### config.mk
export PLATFORM = asap7
export DESIGN_NAME = pipe_skid_reg
export DESIGN_NICKNAME = d
export VERILOG_FILES = /design/src/rtl/pipe_pkg.sv /design/src/rtl/sat_counter.sv /design/src/rtl/pipe_skid_reg.sv
export SDC_FILE = /design/constraint.sdc
export NUM_CORES = 1
export LEC_CHECK = 0
export BUFFER_PORTS_ARGS = -buffer_cell BUFx2_ASAP7_75t_R
export CAP_MARGIN = 20
export CORE_UTILIZATION = 30
export CORNER = BC
export DETAILED_ROUTE_END_ITERATION = 16
export PLACE_DENSITY_LB_ADDON = 0.1
export SETUP_SLACK_MARGIN = 15.0
export SLEW_MARGIN = 0
export SYNTH_ARGS = -nofsm -noshare
export SYNTH_HDL_FRONTEND = slang
export SYNTH_HIERARCHICAL = 1
export SYNTH_MINIMUM_KEEP_SIZE = 0
export SYNTH_SLANG_ARGS = --single-unit
### constraint.sdc
# times in ps, capacitances in fF
create_clock -name CLK -period 475 [get_ports CLK]
set_input_delay 47.5 -clock CLK [delete_from_list [all_inputs] [get_ports CLK]]
set_output_delay 47.5 -clock CLK [all_outputs]
set_load 0.5 [all_outputs]
### src/rtl/pipe_pkg.sv
// Shared definitions for the pipeline skid stage: state encoding and the
// default MEM/WB payload layout used by the wrapper that packs the bundle.
package pipe_pkg;

    typedef enum logic [1:0] {
        ST_EMPTY = 2'b00,
        ST_FULL  = 2'b01,
        ST_SKID  = 2'b10
    } pipe_state_e;

    // MEM/WB bundle field widths, LSB first in the packed payload.
    localparam int MEMWB_RD_W     = 5;
    localparam int MEMWB_WB_SEL_W = 2;
    localparam int MEMWB_WORD_W   = 32;

    localparam int MEMWB_RD_LSB     = 0;
    localparam int MEMWB_WB_SEL_LSB = MEMWB_RD_LSB + MEMWB_RD_W;
    localparam int MEMWB_REG_WE_BIT = MEMWB_WB_SEL_LSB + MEMWB_WB_SEL_W;
    localparam int MEMWB_PC4_LSB    = MEMWB_REG_WE_BIT + 1;
    localparam int MEMWB_ALU_LSB    = MEMWB_PC4_LSB + MEMWB_WORD_W;
    localparam int MEMWB_IMM_LSB    = MEMWB_ALU_LSB + MEMWB_WORD_W;
    localparam int MEMWB_DMEM_LSB   = MEMWB_IMM_LSB + MEMWB_WORD_W;
    localparam int MEMWB_W          = MEMWB_DMEM_LSB + MEMWB_WORD_W;

endpackage

### src/rtl/sat_counter.sv
// Saturating up-counter: counts INC cycles and sticks at all-ones.
module sat_counter #(
    parameter int CNT_W = 16
) (
    input  logic             CLK,
    input  logic             RESET,
    input  logic             INC,
    output logic [CNT_W-1:0] COUNT
);

    always_ff @(posedge CLK) begin
        if (!RESET) begin
            COUNT <= '0;
        end else if (INC && (COUNT != {CNT_W{1'b1}})) begin
            COUNT <= COUNT + 1'b1;
        end
    end

endmodule

### src/rtl/pipe_skid_reg.sv
// Two-entry skid register for a pipeline stage: main register feeds OUT_DATA,
// skid register absorbs one extra entry so IN_READY depends on state only.
module pipe_skid_reg
    import pipe_pkg::*;
#(
    parameter int               DATA_W   = MEMWB_W,
    parameter logic [DATA_W-1:0] RST_DATA = '0,
    parameter int               CNT_W    = 16
) (
    input  logic              CLK,
    input  logic              RESET,
    input  logic              FLUSH,
    input  logic              BUSYWAIT,
    input  logic              IN_VALID,
    output logic              IN_READY,
    input  logic [DATA_W-1:0] IN_DATA,
    output logic              OUT_VALID,
    input  logic              OUT_READY,
    output logic [DATA_W-1:0] OUT_DATA,
    output logic [CNT_W-1:0]  STALL_CNT,
    output pipe_state_e       STATE_DBG
);

    // Handshake: a transfer happens on a rising edge where valid and ready
    // are both high; BUSYWAIT masks OUT_READY, and IN_READY is a pure decode
    // of registered state so it never depends on OUT_READY or BUSYWAIT.
    pipe_state_e       state_q;
    logic [DATA_W-1:0] main_q;
    logic [DATA_W-1:0] skid_q;
    logic              in_ready_q;
    logic              out_valid_q;
    logic              take_in;
    logic              take_out;

    assign take_in  = IN_VALID & in_ready_q;
    assign take_out = out_valid_q & OUT_READY & ~BUSYWAIT;

    always_ff @(posedge CLK) begin
        if (!RESET || FLUSH) begin
            state_q     <= ST_EMPTY;
            main_q      <= RST_DATA;
            skid_q      <= RST_DATA;
            in_ready_q  <= 1'b1;
            out_valid_q <= 1'b0;
        end else begin
            case (state_q)
                ST_EMPTY: begin
                    if (take_in) begin
                        state_q     <= ST_FULL;
                        main_q      <= IN_DATA;
                        out_valid_q <= 1'b1;
                    end
                end
                ST_FULL: begin
                    if (take_in && take_out) begin
                        main_q <= IN_DATA;
                    end else if (take_in) begin
                        state_q    <= ST_SKID;
                        skid_q     <= IN_DATA;
                        in_ready_q <= 1'b0;
                    end else if (take_out) begin
                        // main_q keeps the delivered value after draining
                        state_q     <= ST_EMPTY;
                        out_valid_q <= 1'b0;
                    end
                end
                ST_SKID: begin
                    if (take_out) begin
                        state_q    <= ST_FULL;
                        main_q     <= skid_q;
                        in_ready_q <= 1'b1;
                    end
                end
                default: begin
                    state_q     <= ST_EMPTY;
                    in_ready_q  <= 1'b1;
                    out_valid_q <= 1'b0;
                end
            endcase
        end
    end

    assign IN_READY  = in_ready_q;
    assign OUT_VALID = out_valid_q;
    assign OUT_DATA  = main_q;
    assign STATE_DBG = state_q;

    sat_counter #(
        .CNT_W (CNT_W)
    ) u_stall_cnt (
        .CLK   (CLK),
        .RESET (RESET),
        .INC   (out_valid_q & ~take_out),
        .COUNT (STALL_CNT)
    );

endmodule
==> impl_metrics.tcl, run 1 <==
set metrics [dict create \
    outcome "finished, final reports clean" \
    finalHoldViolations 0 \
    htreeDepth 1 \
    grt_max_degree 142 \
    diodes 0 \
    synthDistinctLibCells 30 \
    drc 0 \
    cp-start-kind "flip-flop" \
    insertion_delay_ps 72 \
    p_seq_share_pct 48.1 \
    min_period_ps 318.1 \
    cp_max_fo 93 \
    cp_data_required_time_ps 531 \
    wirelength_mm 6.843 \
    skew_ps 6.417 \
    ir_worst_vdd_uv 4058 \
    fin_area_um2 251.8 \
    rsz0062_at_grt "false" \
    synth-seq-cells 292 \
    max_cap_violations 0 \
    power_density_nw_per_um2 7989 \
    syn-num-nets 1980 \
    synth_top_area_share_pct 38.94 \
    place_inst 2198 \
    slew_violations 0 \
    synthesis.area_um2 218.7 \
    grt_pass1_vias 16650 \
    track_usage_pct 9.322 \
    drive_gt1_share_pct 45.09 \
    tritoncts "built" \
    worstMarginPinSlew_ps 251.4 \
    total_leakage_power_nw 171.7 \
    critical_path_class "reg -> reg" \
    gp_congestion 0.5331 \
    cts-root-buf "BUFx8" \
    holdPathStages 3 \
    setup_viol 0 \
    die_h_um 29.00 \
    swShare_pct 25.97 \
    grt_overflow 0 \
    syn_area_per_cell_um2 0.1190 \
    dieArea_um2 840.8 \
    syn_to_final_growth_pct 15.16 \
    num_rows 99 \
    critPathCaptureType "flip-flop" \
    dp_hpwl_mm 3.775 \
    die_x_um 29.00 \
    post_cts_resized 0 \
    antenna_left 0 \
    setup_tns_ps 0 \
    timing.fmax_ghz 3.144 \
    net-switching-power_uw 522.4 \
    dr_total_vias 18810 \
    fin_cells 2366 \
    finalWorstSetupSlack_ps 156.9 \
    ys_seq_area_share_pct 38.94 \
    timing.hold.ws_ps 8.462 \
    internal_power_mw 1.489 \
    worstHoldPathType "in -> reg" \
    dpl_cell_area_um2 234.6 \
    place_ws_ps 164.8 \
    routedWlPerCell_um 2.892 \
    ys_warn_count 33 \
    core_area_um2 720.3 \
    post-cts-setup-buffer-count 0 \
    critPathArrivalTime_ps 374 \
    pwr-share-comb_pct 14.9 \
    synthCells 1838 \
    grt_pass1_wl_mm 9.891 \
    first_pass_iters 5 \
    num_io_pins 298 \
    cts.sinks 292 \
    synth_top_cell_by_area "DFFHQNx1" \
    cts_made_buffers 18 \
    port_buffers 297 \
    via_per_inst 7.949 \
    p_clk_share_pct 37.1 \
    final_util_pct 34.96 \
    reg2reg_depth 4 \
    drtIter0Drc 464 \
    maxSlewHeadroom_pct 21.43 \
    clk_path_buf_depth 3 \
    initial_core_util_pct 30.36 \
    fin_crit_sh_pct 66.96 \
    clkSlewWorstSetupHoldPaths_ps 18 \
    nets 2249 \
    total_power_mw 2.012 \
    yosys-top-cells-area "DFFHQNx1 39%, OA211x2 22%, AO21x1 16%" \
]
-- power groups by stage --
| stage | Clock [mW] | Combinational, mW | Sequential, mW |
|---|---|---|---|
| 2_1_floorplan | 0 | 0.205 | 0.997 |
| 3_3_place_gp | 0 | 0.274 | 0.998 |
| 3_5_place_dp | 0 | 0.274 | 0.998 |
| 4_1_cts | 0.758 | 0.299 | 0.968 |
| 5_1_grt | 0.782 | 0.314 | 0.967 |
| 6_report | 0.746 | 0.299 | 0.967 |
-- cell usage in the layout (no fill, tap or decap), drive strengths merged --
cell / n
OR2: 2
DFFHQN: 292
AOI21: 1
OA31: 2
OAI21: 4
OR5: 2
XNOR2: 9
NOR2: 6
AO32: 1
AND2: 13
NOR3: 2
BUF: 487
NAND2: 3
AND4: 5
OR3: 4
OR4: 6
OA211: 410
OA21: 9
AND3: 144
AND5: 3
INV: 302
AO21: 411
-- cells by family after synthesis --
logic type      after synthesis  share of synthesized area (%)
simple gates                190                          7.902
xor+xnor                      9                         0.6601
buf+inv                     509                          13.23
flops                       292                          38.94
compound gates              838                          39.27
-- metal layers --
layer / routed length, um / GRT usage (%) / vias to the layer above
M4: 573 / 2.145 / 194
M3: 3203 / 18.33 / 1093
M2: 2870 / 23.16 / 10530
M6: 0 / 0 / 0
M5: 196 / 1.785 / 0
M1: - / - / 6991
M7: 0 / 0 / -
-- path summary, 6_finish.rpt --
| kind | from | endpoint | slack [ps] |
|---|---|---|---|
| max | STATE_DBG[1] | skid_q[121] | 157 |
| min | IN_DATA[102] | skid_q[102] | 8 |
| max reg2reg | STATE_DBG[1] | skid_q[121] | 157 |
| min reg2reg | u_stall_cnt/COUNT[15] | u_stall_cnt/COUNT[15] | 50 |
-- cell type report --
type	count	area [um^2]
flip-flops and latches	292	85.18
well taps	248	7.232
clock inverters	4	0.2916
inverters	298	13.15
repair buffers	460	34.47
fillers	3613	468.5
clock buffers	27	6.648
multi-input cells	1037	104.8
-- state kept, by name (all words and copies together), names as in the netlist --
| name | count |
|---|---|
| IN_READY | 1 |
| OUT_DATA | 136 |
| OUT_VALID | 1 |
| STATE_DBG | 2 |
| skid_q | 136 |
| u_stall_cnt/COUNT | 16 |
-- synth_stat cells --
cell type	number
AO32x1	1
AND2x2	13
AOI21x1	1
OR4x1	4
AND4x2	4
NOR2x1	6
INVx2	1
OR3x1	4
OAI21x1	4
AND3x1	144
OA211x2	410
OA31x2	2
OR5x1	2
INVx1	296
XNOR2x2	9
BUFx2	204
NOR3x1	2
OR4x2	2
OR2x2	2
AND5x1	3
AO21x1	409
DFFHQNx1	292
BUFx3	1
INVx4	1
BUFx6f	6
OA21x2	9
NAND2x1	1
NAND2x2	2
AO21x2	2
AND4x1	1
-- worst max-delay path: stages (launching register included) --
cell and delay, ps:
DFFHQNx1 55, AND3x4 61, NAND2x2 28, BUFx3 60
OA211x2 38
-- what timing repair did --
action,CTS,global route
hold buffers,128,8
setup endpoints to repair,0,0
endpoints found under the hold margin,128,8
Note: power is estimated with default switching activity, not from simulation.
==> run 2, diff against run 1 <==
==> constraint.sdc (replaced) <==
# times in ps, capacitances in fF
create_clock -name CLK -period 310 [get_ports CLK]
set_input_delay 31 -clock CLK [delete_from_list [all_inputs] [get_ports CLK]]
set_output_delay 31 -clock CLK [all_outputs]
set_load 0.5 [all_outputs]
==> run 2 against run 1 <==
Register-to-register slack lost 120 ps. Final cell count grew 7.1%. Largest cell class unchanged. Combinational power grew 69%. Global-route usage grew 0.45 points. Clock power grew 54%.
==> impl_metrics.tcl, run 2 (same netlist as run 1, synthesis figures left out) <==
set metrics [dict create \
    outcome "finished, final reports clean" \
    nets 2417 \
    worstHoldPathType "in -> reg" \
    swShare_pct 26.07 \
    pwr-share-comb_pct 16.1 \
    net-switching-power_uw 819.3 \
    gp_congestion 0.5271 \
    worstMarginPinSlew_ps 218.0 \
    regToRegSetupSlack_ps 41 \
    wirelength_mm 7.110 \
    num_rows 99 \
    multi_input_area_um2 104.8 \
    clk_path_buf_depth 3 \
    critical_path_class "reg -> out" \
    insertion_delay_ps 70 \
    die_x_um 29.00 \
    setup_tns_ps 0 \
    track_usage_pct 9.772 \
    min_period_ps 293.7 \
    first_pass_iters 4 \
    dpl_cell_area_um2 236.9 \
    tritoncts "built" \
    dieArea_um2 840.8 \
    dr_total_vias 19570 \
    cts.sinks 292 \
    die_h_um 29.00 \
    critPathArrivalTime_ps 263 \
    critPathCaptureType "output port" \
    clkSlewWorstSetupHoldPaths_ps 16 \
    num_io_pins 298 \
    cp_data_required_time_ps 279 \
    cts-root-buf "BUFx8" \
    fin_area_um2 265.3 \
    grt_max_degree 138 \
    p_seq_share_pct 47.2 \
    fin_crit_sh_pct 94.74 \
    antenna_left 0 \
    setup_viol 0 \
    grt_overflow 0 \
    port_buffers 297 \
    cp_max_fo 137 \
    maxSlewHeadroom_pct 31.88 \
    core_area_um2 720.3 \
    grt_pass1_wl_mm 10.44 \
    finalHoldViolations 0 \
    routedWlPerCell_um 2.805 \
    final_common_cell "BUFx2" \
    fillers 3737 \
    drc 0 \
    drive_gt1_share_pct 49.15 \
    p_clk_share_pct 36.7 \
    power_density_nw_per_um2 11850 \
    syn_to_final_growth_pct 21.32 \
    slew_violations 0 \
    skew_ps 6.741 \
    total_leakage_power_nw 181.6 \
    initial_core_util_pct 30.36 \
    final_util_pct 36.83 \
    post-cts-setup-buffer-count 0 \
    diodes 0 \
    dp_hpwl_mm 3.861 \
    timing.fmax_ghz 3.405 \
    drtIter0Drc 588 \
    seqCellArea_um2 85.18 \
    internal_power_mw 2.323 \
    cp-start-kind "flip-flop" \
    via_per_inst 7.719 \
    layout_common_cells "593 x BUFx2, 410 x OA211x2, 409 x AO21x1" \
    ir_worst_vdd_uv 5454 \
    max_cap_violations 0 \
    htreeDepth 1 \
    rsz0062_at_grt "false" \
    grt_pass1_vias 18130 \
    cts_made_buffers 18 \
]
## run 2: worst paths after layout
check	start	endpoint	cells past startpoint
max	STATE_DBG[1]	STATE_DBG[1]	3
min	IN_DATA[64]	skid_q[64]	4
max reg2reg	STATE_DBG[0]	OUT_DATA[23]	5
min reg2reg	u_stall_cnt/COUNT[15]	u_stall_cnt/COUNT[15]	2
## run 2: final cells by class
| type | instances | share of cell area [%] |
|---|---|---|
| inverter | 298 | 4.958 |
| sequential | 292 | 32.11 |
| clock inverter | 4 | 0.1209 |
| clock buffer | 28 | 2.534 |
| timing repair buffer | 628 | 18.03 |
| multi-input combinational | 1037 | 39.52 |
| tap | 248 | 2.726 |
## run 2: metrics by stage
step                setup WS (ps)  hold slack (ps)  power, mW  std cells
detailed placement          63.80            49.29      1.955       2211
finish                      16.30            4.727      3.142       2535
global placement            67.50            49.35      1.955       2211
CTS                         19.61           0.3709      3.164       2535
floorplan                   114.5            30.46      1.841       1838
global route                19.33            1.184      3.221       2535
## run 2: power groups by stage
stage | Sequential, mW | Clock (mW) | Combinational [mW]
after floorplan | 1.53 | 0 | 0.314
after global placement | 1.53 | 0 | 0.426
after detailed placement | 1.53 | 0 | 0.426
after CTS | 1.48 | 1.17 | 0.508
after global routing | 1.48 | 1.21 | 0.531
final | 1.48 | 1.15 | 0.506
## run 2: critical path: stages, from the launching register on
cell	delay [ps]
DFFHQNx1	57
INVx3	15
BUFx10	33
BUFx2	38
## run 2: timing repair
action	CTS	global route
hold buffers	292	0
hold endpoints to repair	152	0
endpoints found under the setup margin	0	1
gates resized for setup	0	2
## run 2: per-layer routing
layer	global-route usage, %	up-vias	wire length [um]
M6	0	0	0
M1	-	7328	-
M3	20.03	1121	3390
M7	0	-	0
M2	23.28	10910	2903
M5	1.856	0	213
M4	2.301	207	603
